[config.mk]
export PLATFORM = asap7
export DESIGN_NAME = sfx_scheduler
export DESIGN_NICKNAME = d
export VERILOG_FILES = /design/src/rtl/sfx_scheduler.sv
export SDC_FILE = /design/constraint.sdc
export NUM_CORES = 1
export LEC_CHECK = 0
export BUFFER_PORTS_ARGS = -buffer_cell BUFx4_ASAP7_75t_R
export CORE_ASPECT_RATIO = 1.4
export CORE_UTILIZATION = 48
export CORNER = BC
export CTS_BUF_LIST = BUFx4_ASAP7_75t_R
export CTS_CLUSTER_SIZE = 14
export DETAILED_ROUTE_END_ITERATION = 8
export MAX_ROUTING_LAYER = M5
export PLACE_DENSITY_LB_ADDON = 0.1
export SYNTH_ARGS = -nofsm -noshare
export SYNTH_HDL_FRONTEND = slang
export SYNTH_HIERARCHICAL = 1
export SYNTH_MINIMUM_KEEP_SIZE = 0
export SYNTH_SLANG_ARGS = --single-unit
[constraint.sdc]
# times in ps, capacitances in fF
create_clock -name clk -period 410 [get_ports clk]
set_input_delay 20.5 -clock clk [delete_from_list [all_inputs] [get_ports clk]]
set_output_delay 20.5 -clock clk [all_outputs]
set_load 2 [all_outputs]
[src/rtl/sfx_scheduler.sv]
// Two-voice sound-effect scheduler: fixed-priority arbitration of NREQ requesters
// onto two timed voices, with retrigger, free-voice allocation and priority preemption.

module sfx_voice #(
  parameter int LENW = 12,
  parameter int OW   = 2
) (
  input  logic            clk,
  input  logic            rst_n,
  input  logic            strobe_i,
  input  logic            load_i,
  input  logic [OW-1:0]   owner_i,
  input  logic [LENW-1:0] len_i,
  output logic            busy_o,
  output logic [OW-1:0]   owner_o,
  output logic            busy_nxt_o,
  output logic [OW-1:0]   owner_nxt_o,
  output logic            expire_o
);
  logic            busy_q, busy_d;
  logic [OW-1:0]   owner_q, owner_d;
  logic [LENW-1:0] rem_q, rem_d;

  // A load at the expiry edge takes precedence, so that voice never reports done.
  always_comb begin
    busy_d   = busy_q;
    owner_d  = owner_q;
    rem_d    = rem_q;
    expire_o = 1'b0;
    if (load_i) begin
      busy_d  = 1'b1;
      owner_d = owner_i;
      rem_d   = len_i;
    end else if (busy_q && strobe_i) begin
      if (rem_q == LENW'(1)) begin
        busy_d   = 1'b0;
        owner_d  = '0;
        rem_d    = '0;
        expire_o = 1'b1;
      end else begin
        rem_d = rem_q - 1'b1;
      end
    end
  end

  always_ff @(posedge clk or negedge rst_n) begin
    if (!rst_n) begin
      busy_q  <= 1'b0;
      owner_q <= '0;
      rem_q   <= '0;
    end else begin
      busy_q  <= busy_d;
      owner_q <= owner_d;
      rem_q   <= rem_d;
    end
  end

  assign busy_o      = busy_q;
  assign owner_o     = owner_q;
  assign busy_nxt_o  = busy_d;
  assign owner_nxt_o = owner_d;
endmodule

module sfx_scheduler #(
  parameter int NREQ = 4,
  parameter int LENW = 12,
  localparam int OW  = (NREQ > 1) ? $clog2(NREQ) : 1
) (
  input  logic                 clk,
  input  logic                 rst_n,
  input  logic                 sample_strobe,
  input  logic [NREQ-1:0]      req,
  input  logic [NREQ*LENW-1:0] req_len,
  output logic [NREQ-1:0]      ack,
  output logic [NREQ-1:0]      done,
  output logic [1:0]           voice_active,
  output logic [2*OW-1:0]      voice_owner,
  output logic [NREQ-1:0]      control
);
  localparam int NV = 2;

  logic [NV-1:0]          v_busy, v_busy_nxt, v_expire, v_load;
  logic [NV-1:0][OW-1:0]  v_owner, v_owner_nxt;
  logic [NREQ-1:0]        ack_q, ack_d, done_q, done_d, ctrl_q, ctrl_d, elig;
  logic                   win_vld, tgt_vld, tgt, grant;
  logic [OW-1:0]          win;
  logic [LENW-1:0]        win_len;
  logic                   lo0, lo1;

  assign elig = req & ~ack_q;

  always_comb begin
    win_vld = 1'b0;
    win     = '0;
    for (int i = 0; i < NREQ; i++) begin
      if (elig[i]) begin
        win_vld = 1'b1;
        win     = OW'(i);
      end
    end
  end

  assign win_len = req_len[win*LENW +: LENW];
  assign lo0     = v_owner[0] < win;
  assign lo1     = v_owner[1] < win;

  // Retrigger own voice, else lowest free voice, else preempt a lower-priority owner.
  always_comb begin
    tgt_vld = 1'b0;
    tgt     = 1'b0;
    if (v_busy[0] && v_owner[0] == win) begin
      tgt_vld = 1'b1;
      tgt     = 1'b0;
    end else if (v_busy[1] && v_owner[1] == win) begin
      tgt_vld = 1'b1;
      tgt     = 1'b1;
    end else if (!v_busy[0]) begin
      tgt_vld = 1'b1;
      tgt     = 1'b0;
    end else if (!v_busy[1]) begin
      tgt_vld = 1'b1;
      tgt     = 1'b1;
    end else if (lo0 && lo1) begin
      tgt_vld = 1'b1;
      tgt     = (v_owner[0] < v_owner[1]) ? 1'b0 : 1'b1;
    end else if (lo0 || lo1) begin
      tgt_vld = 1'b1;
      tgt     = lo1;
    end
  end

  assign grant = win_vld && tgt_vld;

  always_comb begin
    ack_d  = '0;
    v_load = '0;
    if (grant) begin
      ack_d[win] = 1'b1;
      // Zero-length grants are acknowledged but leave the voices alone.
      if (win_len != '0) v_load[tgt] = 1'b1;
    end
  end

  always_comb begin
    done_d = '0;
    ctrl_d = '0;
    for (int v = 0; v < NV; v++) begin
      if (v_expire[v])   done_d[v_owner[v]]     = 1'b1;
      if (v_busy_nxt[v]) ctrl_d[v_owner_nxt[v]] = 1'b1;
    end
  end

  for (genvar v = 0; v < NV; v++) begin : g_voice
    sfx_voice #(.LENW(LENW), .OW(OW)) u_voice (
      .clk         (clk),
      .rst_n       (rst_n),
      .strobe_i    (sample_strobe),
      .load_i      (v_load[v]),
      .owner_i     (win),
      .len_i       (win_len),
      .busy_o      (v_busy[v]),
      .owner_o     (v_owner[v]),
      .busy_nxt_o  (v_busy_nxt[v]),
      .owner_nxt_o (v_owner_nxt[v]),
      .expire_o    (v_expire[v])
    );
    assign voice_owner[v*OW +: OW] = v_owner[v];
  end

  always_ff @(posedge clk or negedge rst_n) begin
    if (!rst_n) begin
      ack_q  <= '0;
      done_q <= '0;
      ctrl_q <= '0;
    end else begin
      ack_q  <= ack_d;
      done_q <= done_d;
      ctrl_q <= ctrl_d;
    end
  end

  assign ack          = ack_q;
  assign done         = done_q;
  assign control      = ctrl_q;
  assign voice_active = v_busy;
endmodule

# Yosys cells after proc, flatten, opt, wreduce, memory -nomap -nowiden
# Cells that the tools add are included.
[word_totals]
regBits = 42
input_bits = 55
elab_cells = 115
[classes]
add_sub_neg = 2
n_mul = 1
n_lt_le_gt_ge = 15
n_eq_ne = 4
shift = 1
mux = 63
bitwise = 4
reduce_logical = 16
[op_table]
columns = ["cell", "count"]
rows = [
  ["two-way mux 12 bit", 6],
  ["variable part select 48 x 7 -> 12 bit", 1],
  ["two-way mux 1 bit", 36],
  ["== test 12 x 1 -> 1 bit (second input constant)", 2],
  ["subtractor 12 x 1 -> 12 bit (second input constant)", 2],
  ["two-way mux 2 bit", 10],
  ["two-way mux 4 bit", 5],
  ["less-than comparator 2 x 3 -> 1 bit (second input constant)", 5],
  ["logical AND 1 bit", 12],
  ["nonzero test 12 bit", 1],
  ["demux 1 bit (select 2 bit)", 5],
  [">= comparator 2 x 1 -> 1 bit (second input constant)", 5],
  ["OR 4 bit", 2],
  ["less-than comparator 2 bit", 3],
  ["bitwise AND 4 bit", 1],
  ["== test 2 bit", 2],
  ["multiplier 2 x 2 -> 4 bit (second input constant)", 1],
  ["NOT 4 bit", 1],
  ["nonzero test 2 bit", 2],
  ["less-than comparator 1 x 2 -> 1 bit (second input constant)", 1],
  ["demux 1 bit (select 1 bit)", 1],
  [">= comparator 1 bit (second input constant)", 1],
  ["logical OR 1 bit", 1],
]

# Longest topological paths before layout
# Gate-level depths: netlist of run 1.
[logic_depth]
word_depth = 27
depth_mapped = 13

# By module
# The synthesis of run 1 kept the hierarchy.
[modules_own_cells]
columns = ["module", "n_inst", "cells_per_inst", "area_per_inst_um2"]
rows = [
  ["sfx_voice", 2, 90, 13.472],
  ["sfx_scheduler", 1, 141, 17.000],
]

# Least setup slack after synthesis of run 1
# No wires, ideal clock.
[synth_path]
path_kind = "reg-to-reg"
startpoint = "reg ack_q[3] (netlist: ack[3])"
endpoint = "reg ctrl_q[0] (netlist: control[0])"
arrival_ps = 318.7
required_ps = 395.3
slack_ps = 76.6
stages_incl_launch_ff = 13
n_path_buf = 1
synth_period_minus_slack_ps = 333.4
path_cell_list = "DFFASRHQNx1 > AOI22x1 > INVx4 > BUFx12f > OA222x2 > OR4x1 > OR4x1 > OA211x2 > INVx1 > NAND2x1 > OA211x2 > OA33x2 > INVx1"
[synth_rtl]
columns = ["element", "line", "text"]
rows = [
  ["from (decl)", "84", "logic [NREQ-1:0] ack_q, ack_d, done_q, done_d, ctrl_q, ctrl_d, elig;"],
  ["from (signal assigned)", "176", "ack_q <= ack_d;"],
  ["to (signal assigned)", "178", "ctrl_q <= ctrl_d;"],
  ["to (decl)", "84", ""],
]

==> results of run 1 <==
-- where the power goes --
part	internal, mW	switching [mW]
Clock	0.0340	0.0575
Sequential	0.252	0.0704
Combinational	0.406	0.314
Total	0.692	0.442
-- what timing repair did --
action / CTS / global route
endpoints found under the hold margin: 42 / 8
hold buffers: 2 / 1
resized for setup: 0 / 0
-- through the flow --
step / total power [mW] / area [sq um] / setup slack [ps] / util / instances
CTS: 1.135 / 55.36 / 43.60 / 0.6215 / 514
global placement: 1.040 / 54.46 / 53.28 / 0.6114 / 504
finish: 1.134 / 55.43 / 40.68 / 0.6224 / 515
detailed placement: 1.045 / 54.46 / 46.54 / 0.6114 / 504
global route: 1.172 / 55.43 / 31.39 / 0.6224 / 515
floorplan: 0.9364 / 45.65 / 76.63 / - / 360
-- logic make-up after synthesis --
group | after synthesis | share of synthesized area
xor gates and xnor gates | 26 | 0.09754
AOI/OAI and AO/OA | 78 | 0.2044
DFF | 42 | 0.3623
other | 3 | 0.002986
and+or+nand+nor | 117 | 0.2605
buffers and inverters | 55 | 0.07233
-- flip-flops by register name (all words and copies together) (netlist names) --
| signal | flops |
|---|---|
| control | 4 |
| done | 4 |
| g_voice.u_voice/busy_o | 2 |
| ack | 4 |
| g_voice.u_voice/rem_q | 24 |
| g_voice.u_voice/owner_o | 4 |
-- path summary, 6_finish.rpt --
path / start / to
setup / recovery: ack[3] / control[0]
hold / removal: rst_n / g_voice[0].u_voice/rem_q[4]
setup reg to reg: ack[3] / control[0]
hold reg to reg: g_voice[1].u_voice/rem_q[10] / g_voice[1].u_voice/rem_q[10]
max in group asynchronous: rst_n / g_voice[0].u_voice/rem_q[1]
min in group clk: req[3] / ack[2]
-- layout make-up --
type                       instances  share of cell area
sequential                        42              0.2872
timing repair buffer              80              0.1444
multi-input combinational        221              0.4458
tap                               82             0.04314
tie                               42             0.03314
clock buffer                       5            0.009206
inverter                          40             0.03261
clock inverter                     3            0.004471
-- layer usage --
layer	up-vias	track usage
M7	-	-
M5	0	0.04397
M1	1315	-
M2	1881	0.1911
M3	197	0.2095
M4	51	0.01940
M6	0	-
-- cell usage in the layout, fill, tap and decap left out, types with 8 or more instances in the layout --
master and n:
NAND2x1 15, AO21x2 8, OR4x1 8, INVx1 38
OA21x2 10, AND5x1 8, AND3x1 21, AO21x1 24
XNOR2x2 18, AND4x2 11, AND2x2 37, DFFASRHQNx1 42
BUFx4 77, TIEHIx1 42, XNOR2x1 8
-- worst max-delay path, delay by kind of cell, from the launching register on --
family	cells	cell delay, ps
AO/OA/AOI/OAI	4	139
AND/OR/NAND/NOR	5	149
flip-flops	1	58
buffers and inverters	1	7
==> results.sh, run 1 <==
export IMPL_cts_sinks=42
export IMPL_grt_use_total=0.1249
export IMPL_critical_path_max_stage_delay_ps=58
export IMPL_fillCellCount=525
export IMPL_status="finished clean"
export IMPL_synth_area_per_cell_sq_um=0.1369
export IMPL_setup_tns_ps=0
export IMPL_clk_pin_slew_ps=20
export IMPL_dieArea_sq_um=134.3
export IMPL_yosysSeqAreaShare=0.3623
export IMPL_vias=3444
export IMPL_nNetsFinal=487
export IMPL_die_y_um=13.32
export IMPL_drc=0
export IMPL_fp_row_count=41
export IMPL_cp_required_ps=441
export IMPL_cp_arrival_ps=400
export IMPL_p_leak_nw=31.19
export IMPL_finalClockSkew_ps=3.465
export IMPL_cp_end_kind="flip-flop"
export IMPL_power_density_nw_per_um2=20450
export IMPL_cp_start_kind="flip-flop"
export IMPL_syn_to_final_growth_pct=26.15
export IMPL_slew_violations=0
export IMPL_synth_flop_cell="DFFASRHQNx1"
export IMPL_die_w_um=10.09
export IMPL_cp_slowest_cell="DFFASRHQNx1"
export IMPL_top_layer="M5"
export IMPL_netlist_area_sq_um=43.94
export IMPL_synthMostInstantiatedCell="DFFASRHQNx1"
export IMPL_antennaDiodeCount=0
export IMPL_root_buffer="BUFx4"
export IMPL_overflow=0
export IMPL_synth_area_leaders="DFFASRHQNx1 (36%), AND2x2 (7.4%), XNOR2x2 (6.6%), AO21x1 (4.8%), AND3x1 (4.2%)"
export IMPL_vias_per_cell=6.687
export IMPL_min_path_type="input port to asynchronous set/reset pin"
export IMPL_setup_viol=0
export IMPL_critPathMaxFanout=16
export IMPL_cts_buffer_depth=2
export IMPL_wl_per_cell_um=1.986
export IMPL_rsz0062_at_grt="false"
export IMPL_postCtsSetupBuffers=0
export IMPL_synthArstFlopShare=1.000
export IMPL_yosysWarnings=34
export IMPL_yosysUniqueCellTypes=33
export IMPL_relSlewSlack=0.6582
export IMPL_timing_hold_ws_ps=4.119
export IMPL_dpl_hpwl_um=812.6
export IMPL_ant_nets=0
export IMPL_drt_iter0_markers=50
export IMPL_grt_pass1_vias=3262
export IMPL_synth_commonest_cells="DFFASRHQNx1 (42), INVx1 (38), AND2x2 (37)"
export IMPL_drt_m2_wl_um=343
export IMPL_ios=73
export IMPL_critPathMostFrequentCell="OR4x1"
export IMPL_yosysTopAreaCellShare=0.3623
export IMPL_drive_gt1_frac=0.4688
export IMPL_clock_latency_ps=44
export IMPL_cts_buffers_inserted=5
export IMPL_cap_violations=0
export IMPL_rrSetupSlack_ps=41
export IMPL_yosysTopAreaCell="DFFASRHQNx1"
export IMPL_route_m4_wl_um=62
export IMPL_htreeDepth=2
export IMPL_synthCells=321
export IMPL_routed_wl_mm=1.023
export IMPL_r2r_cells=10
export IMPL_grt_max_degree=42
export IMPL_vdd_drop_max_uv=6353
export IMPL_core_sq_um=89.07
export IMPL_tightestPinTransition_ps=109.4
export IMPL_port_buffers=72
export IMPL_hold_viol_final=0
export IMPL_drt_pass1_iter_count=4
export IMPL_cp_cell_sequence="NAND2x2, NAND2x1, OA222x2, OR4x1, OR4x1, OA211x2, OR4x1, OA211x2, OA33x2, INVx1"
export IMPL_grt_pass1_wl_mm=1.604
export IMPL_wl_m3_um=555
export IMPL_period_share=0.9008
export IMPL_initial_core_util=0.4934
export IMPL_multi_input_area_sq_um=24.71
export IMPL_synth_seq_cells=42
export IMPL_cts_tree="built"
export IMPL_critical_path_class="flip-flop to flip-flop"
export IMPL_globalplace_congestion=0.6194
export IMPL_fmax_mhz=2708
export IMPL_layout_area_seq_sq_um=15.92
export IMPL_finalCriticalPeriod_ps=369.3
(Power assumes the default switching activity.)
==> run 2: changes to the inputs <==
--- a/config.mk
+++ b/config.mk
@@ -6,8 +6,10 @@
 export NUM_CORES = 1
 export LEC_CHECK = 0
 export BUFFER_PORTS_ARGS = -buffer_cell BUFx4_ASAP7_75t_R
+export CELL_PAD_IN_SITES_DETAIL_PLACEMENT = 1
+export CELL_PAD_IN_SITES_GLOBAL_PLACEMENT = 2
 export CORE_ASPECT_RATIO = 1.4
-export CORE_UTILIZATION = 48
+export CORE_UTILIZATION = 37
 export CORNER = BC
 export CTS_BUF_LIST = BUFx4_ASAP7_75t_R
 export CTS_CLUSTER_SIZE = 14
==> run 2 against run 1 <==
Die area rose by 24%; combinational power increased by 0.7%; via count increased by 1.1%; worst hold slack better by 3.7 ps; clock power up 3.0%; first-iteration DRC count is 28% higher; critical path depth stayed put; non-clock buffer count unchanged; global-route usage down 0.97 points; largest power group unchanged.
==> results.sh, run 2 (synthesis results as in run 1) <==
export IMPL_rsz0062_at_grt="false"
export IMPL_tightestPinTransition_ps=94.36
export IMPL_finalCriticalPeriod_ps=374.8
export IMPL_slew_violations=0
export IMPL_htreeDepth=2
export IMPL_grt_use_total=0.1151
export IMPL_vias_per_cell=6.607
export IMPL_initial_core_util=0.3772
export IMPL_vias=3482
export IMPL_root_buffer="BUFx4"
export IMPL_p_leak_nw=31.20
export IMPL_hold_viol_final=0
export IMPL_globalplace_congestion=0.5845
export IMPL_cts_buffer_depth=2
export IMPL_power_switching_mw=0.4464
export IMPL_status="finished clean"
export IMPL_pwr_share_clk=0.082
export IMPL_grt_pass1_wl_mm=1.842
export IMPL_dpl_instance_area_sq_um=54.81
export IMPL_finalClockSkew_ps=3.321
export IMPL_timing_hold_ws_ps=7.811
export IMPL_drc=0
export IMPL_critical_path_class="flip-flop to flip-flop"
export IMPL_die_w_um=11.21
export IMPL_ant_nets=0
export IMPL_port_buffers=72
export IMPL_final_common_cell="BUFx4"
export IMPL_placed_cells=516
export IMPL_power_density_nw_per_um2=20470
export IMPL_final_area_sq_um=55.80
export IMPL_drive_gt1_frac=0.4688
export IMPL_rrSetupSlack_ps=35
export IMPL_vdd_drop_max_uv=4390
export IMPL_relSlewSlack=0.7051
export IMPL_cp_arrival_ps=405
export IMPL_cp_required_ps=440
export IMPL_grt_pass1_vias=3618
export IMPL_cp_start_kind="flip-flop"
export IMPL_syn_to_final_growth_pct=26.97
export IMPL_cts_tree="built"
export IMPL_grt_max_degree=41
export IMPL_cap_violations=0
export IMPL_dieArea_sq_um=167.0
export IMPL_sw_frac_of_total=0.3909
export IMPL_wl_per_cell_um=2.260
export IMPL_drt_pass1_iter_count=3
export IMPL_clock_latency_ps=44
export IMPL_nNetsFinal=487
export IMPL_ios=73
export IMPL_cts_buffers_inserted=5
export IMPL_place_ws_ps=42.84
export IMPL_setup_tns_ps=0
export IMPL_antennaDiodeCount=0
export IMPL_clk_pin_slew_ps=20
export IMPL_fmax_mhz=2668
export IMPL_fp_row_count=47
export IMPL_dpl_hpwl_um=945.5
export IMPL_cts_sinks=42
export IMPL_routed_wl_mm=1.191
export IMPL_min_path_type="input port to asynchronous set/reset pin"
export IMPL_largest_reg_flops=24
export IMPL_drt_iter0_markers=64
export IMPL_core_sq_um=116.5
export IMPL_pwr_share_comb=0.635
export IMPL_critPathMaxFanout=16
export IMPL_die_y_um=14.89
export IMPL_postLayoutCoreUtil=0.4790
export IMPL_period_share=0.9140
export IMPL_cp_end_kind="flip-flop"
export IMPL_fin_cells=527
export IMPL_p_int_mw=0.6957
export IMPL_setup_viol=0
export IMPL_overflow=0
export IMPL_layout_common_cells="BUFx4 (78), DFFASRHQNx1 (42), TIEHIx1 (42)"
export IMPL_setup_slack_ps=35.25
export IMPL_max_flop_register="g_voice.u_voice/rem_q"
export IMPL_p_seq_frac=0.283
export IMPL_finalPower_mw=1.142
[run 2: metal layers]
| layer | up-vias | track usage | routed length [um] |
|---|---|---|---|
| M3 | 165 | 0.1961 | 649 |
| M7 | - | - | 0 |
| M4 | 53 | 0.01738 | 56 |
| M6 | 0 | - | 0 |
| M2 | 1949 | 0.1759 | 419 |
| M1 | 1315 | - | - |
| M5 | 0 | 0.03741 | 66 |
[run 2: final timing paths]
check	start	end	depth (start not counted)
max in group asynchronous	rst_n	g_voice[0].u_voice/rem_q[0]	4
hold / removal	rst_n	g_voice[0].u_voice/rem_q[3]	3
hold reg to reg	g_voice[0].u_voice/rem_q[10]	g_voice[0].u_voice/rem_q[10]	2
setup / recovery	ack[2]	control[0]	10
setup reg to reg	ack[2]	control[0]	10
min in group clk	req[2]	ack[2]	3
[run 2: what timing repair did]
action | in CTS | in global routing
hold buffers | 3 | 0
gates resized for setup | 0 | 0
endpoints found under the hold margin | 42 | 0
setup buffers | 0 | 0
[run 2: final cells by class]
type | count | area, sq um
Multi-Input combinational cell | 221 | 24.71
Inverter | 40 | 1.808
Clock buffer | 6 | 0.6124
Timing Repair Buffer | 80 | 8.004
Sequential cell | 42 | 15.92
Fill cell | 802 | 60.70
Clock inverter | 2 | 0.1604
Tie cell | 42 | 1.837
Tap cell | 94 | 2.741
[run 2: power by group through the flow]
stage / Clock [mW] / Sequential, mW / Combinational [mW]
5_1_grt: 0.101 / 0.329 / 0.756
3_5_place_dp: 0 / 0.328 / 0.725
3_3_place_gp: 0 / 0.327 / 0.722
4_1_cts: 0.0971 / 0.324 / 0.727
6_report: 0.0942 / 0.323 / 0.725
2_1_floorplan: 0 / 0.319 / 0.617
[run 2: worst max-delay path, stage by stage (launching register included)]
cell and delay, ps:
DFFASRHQNx1 57, AOI22x1 42, INVx4 22, OA222x2 31, OR4x1 27, OR4x1 28
OA211x2 43, OR4x1 36, OA211x2 34, OA33x2 30, INVx1 6
==> run 3: changes to the inputs <==
--- a/config.mk
+++ b/config.mk
@@ -18,6 +18,4 @@
 export PLACE_DENSITY_LB_ADDON = 0.1
 export SYNTH_ARGS = -nofsm -noshare
 export SYNTH_HDL_FRONTEND = slang
-export SYNTH_HIERARCHICAL = 1
-export SYNTH_MINIMUM_KEEP_SIZE = 0
 export SYNTH_SLANG_ARGS = --single-unit
==> run 3 against run 2 <==
Synthesized area is 4.3% higher; core utilization shrank 0.88 points; sequential share of layout area down 0.56 points; clock-buffer cell count is 1 lower; clock power decreased by 13%; worst setup slack better by 28 ps; total power fell by 3.7%.
==> results.sh, run 3 <==
export IMPL_rsz0062_at_grt="false"
export IMPL_status="finished clean"
export IMPL_cp_start_kind="flip-flop"
export IMPL_cts_buffers_inserted=5
export IMPL_slew_violations=0
export IMPL_routed_wl_mm=1.187
export IMPL_core_sq_um=121.1
export IMPL_yosysSeqAreaShare=0.3473
export IMPL_clk_pin_slew_ps=20
export IMPL_grt_pass1_wl_mm=1.854
export IMPL_postCtsSetupBuffers=0
export IMPL_synthArstFlopShare=1.000
export IMPL_vias_per_cell=6.668
export IMPL_yosysTopAreaCell="DFFASRHQNx1"
export IMPL_grt_max_degree=40
export IMPL_cp_end_kind="flip-flop"
export IMPL_largest_reg_flops=24
export IMPL_cp_slowest_cell="DFFASRHQNx1"
export IMPL_yosysTopAreaCellShare=0.3473
export IMPL_cp_depth=8
export IMPL_synthMostInstantiatedCell="DFFASRHQNx1"
export IMPL_period_share=0.8466
export IMPL_drc=0
export IMPL_path_buf_inv=0
export IMPL_synth_seq_cells=42
export IMPL_fp_row_count=48
export IMPL_final_common_cell="BUFx4"
export IMPL_initial_core_util=0.3786
export IMPL_cts_buffer_depth=2
export IMPL_pwr_share_clk=0.075
export IMPL_dpl_hpwl_um=944.8
export IMPL_grt_pass1_vias=3501
export IMPL_synth_area_per_cell_sq_um=0.1381
export IMPL_power_density_nw_per_um2=19330
export IMPL_power_switching_mw=0.4452
export IMPL_die_y_um=15.17
export IMPL_yosysUniqueCellTypes=35
export IMPL_relSlewSlack=0.6982
export IMPL_min_path_type="input port to asynchronous set/reset pin"
export IMPL_overflow=0
export IMPL_r2r_cells=8
export IMPL_yosysWarnings=1
export IMPL_critical_path_class="flip-flop to flip-flop"
export IMPL_hold_viol_final=0
export IMPL_vias=3554
export IMPL_rrSetupSlack_ps=63
export IMPL_crit_family="simple AND/OR/NAND/NOR gates"
export IMPL_r2r_start="ack[2]"
export IMPL_synthCells=332
export IMPL_synth_area_leaders="DFFASRHQNx1 (35%), XNOR2x2 (9.8%), AND2x2 (7.4%), AO21x1 (7.4%), AND3x1 (6.9%)"
export IMPL_r2r_end="done[2]"
export IMPL_wl_per_cell_um=2.227
export IMPL_clock_latency_ps=44
export IMPL_ant_nets=0
export IMPL_finalCriticalPeriod_ps=347.1
export IMPL_cts_tree="built"
export IMPL_drt_pass1_iter_count=3
export IMPL_sw_frac_of_total=0.4047
export IMPL_cap_violations=0
export IMPL_fmax_mhz=2881
export IMPL_cts_sinks=42
export IMPL_tightestPinTransition_ps=96.58
export IMPL_cp_required_ps=439
export IMPL_syn_to_final_growth_pct=24.17
export IMPL_netlist_area_sq_um=45.84
export IMPL_vdd_drop_max_uv=5177
export IMPL_postLayoutCoreUtil=0.4701
export IMPL_drt_iter0_markers=76
export IMPL_layout_common_cells="BUFx4 (77), DFFASRHQNx1 (42), TIEHIx1 (42)"
export IMPL_synth_commonest_cells="DFFASRHQNx1 (42), AND2x2 (39), AO21x1 (39)"
export IMPL_placed_cells=523
export IMPL_setup_viol=0
export IMPL_ios=73
export IMPL_setup_tns_ps=0
export IMPL_cts_resized=0
export IMPL_critical_path_max_stage_delay_ps=54
export IMPL_nNetsFinal=492
export IMPL_port_buffers=72
export IMPL_htreeDepth=2
export IMPL_critPathMaxFanout=19
export IMPL_grt_use_total=0.1099
export IMPL_antennaDiodeCount=0
export IMPL_max_flop_register="g_voice.u_voice.rem_q"
export IMPL_pwr_share_comb=0.634
export IMPL_p_seq_frac=0.292
export IMPL_p_int_mw=0.6548
export IMPL_cp_arrival_ps=376
export IMPL_cp_cell_sequence="AND2x2, OAI21x1, OA22x2, OR4x1, OR5x1, OA21x2, NAND2x2, AO32x1"
export IMPL_finalClockSkew_ps=3.943
export IMPL_drive_gt1_frac=0.4508
export IMPL_cts_hold_buffers=3
export IMPL_die_w_um=11.41
export IMPL_synth_flop_cell="DFFASRHQNx1"
export IMPL_globalplace_congestion=0.5876
export IMPL_root_buffer="BUFx4"
export IMPL_dieArea_sq_um=173.0
export IMPL_p_leak_nw=31.55
export IMPL_fin_cells=533
run 3: cell count changes in the layout (fill, tap and decap cells not counted), moves of 5 or more:
cell,previous run,this run
AND3x1,21,36
AND4x1,0,7
AND4x2,11,0
AND5x1,8,3
AO21x1,24,39
INVx1,38,22
NAND2x1,15,6
OA222x2,7,0
OA22x2,2,8
XNOR2x1,8,0
XNOR2x2,18,28
run 3: worst max-delay path by stage:
stage / slack, ps / startpoint / end
finish: 63 / ack[2] / done[2]
global route: 51 / ack[2] / done[3]
CTS: 67 / ack[2] / done[2]
detailed placement: 71 / ack[2] / done[2]
global placement: 75 / ack[2] / done[2]
floorplan: 114 / ack[2] / g_voice[0].u_voice.owner_o[0]
run 3: through the flow:
step / setup WS (ps) / instance area (sq um) / hold WS (ps) / total power [mW]
6_report: 62.90 / 56.92 / 6.909 / 1.100
5_1_grt: 51.42 / 56.92 / 7.533 / 1.141
4_1_cts: 67.27 / 56.92 / 7.453 / 1.105
3_5_place_dp: 71.10 / 56.07 / 35.78 / 1.022
3_3_place_gp: 74.96 / 56.07 / 31.69 / 1.017
2_1_floorplan: 113.9 / 47.63 / 3.597 / 0.9461
run 3: power by group through the flow:
| stage | logic, mW | clock network [mW] | registers, mW |
|---|---|---|---|
| 2_1_floorplan | 0.648 | 0 | 0.298 |
| 3_3_place_gp | 0.692 | 0 | 0.324 |
| 3_5_place_dp | 0.696 | 0 | 0.326 |
| 4_1_cts | 0.700 | 0.0840 | 0.321 |
| 5_1_grt | 0.726 | 0.0877 | 0.327 |
| 6_report | 0.697 | 0.0820 | 0.321 |
run 3: final cells by class:
class,instances,area [sq um]
Clock buffer,5,0.5103
Clock inverter,2,0.1166
Fill cell,836,64.15
Inverter,22,0.9623
Multi-Input combinational cell,245,26.86
Sequential cell,42,15.92
Tap cell,96,2.799
Tie cell,42,1.837
Timing Repair Buffer,79,7.917
run 3: cell families after synthesis:
group	Yosys count	synth area share
buffers and inverters	44	0.06584
other	1	0.0009542
DFF	42	0.3473
and+or+nand+nor	119	0.2487
AOI/OAI and AO/OA	98	0.2392
xor gates and xnor gates	28	0.09796
run 3: layer usage:
layer | global-route usage | vias up | wire, um
M1 | - | 1358 | -
M2 | 0.1811 | 1995 | 462
M3 | 0.1798 | 176 | 608
M4 | 0.02767 | 25 | 89
M5 | 0.02065 | 0 | 27
M6 | - | 0 | 0
M7 | - | - | 0
run 3: worst reg2reg max path, stage by stage, from the launching register on:
cell         delay (ps)
DFFASRHQNx1          54
AND2x2               42
OAI21x1              35
OA22x2               34
OR4x1                27
OR5x1                35
OA21x2               35
NAND2x2              40
AO32x1               30
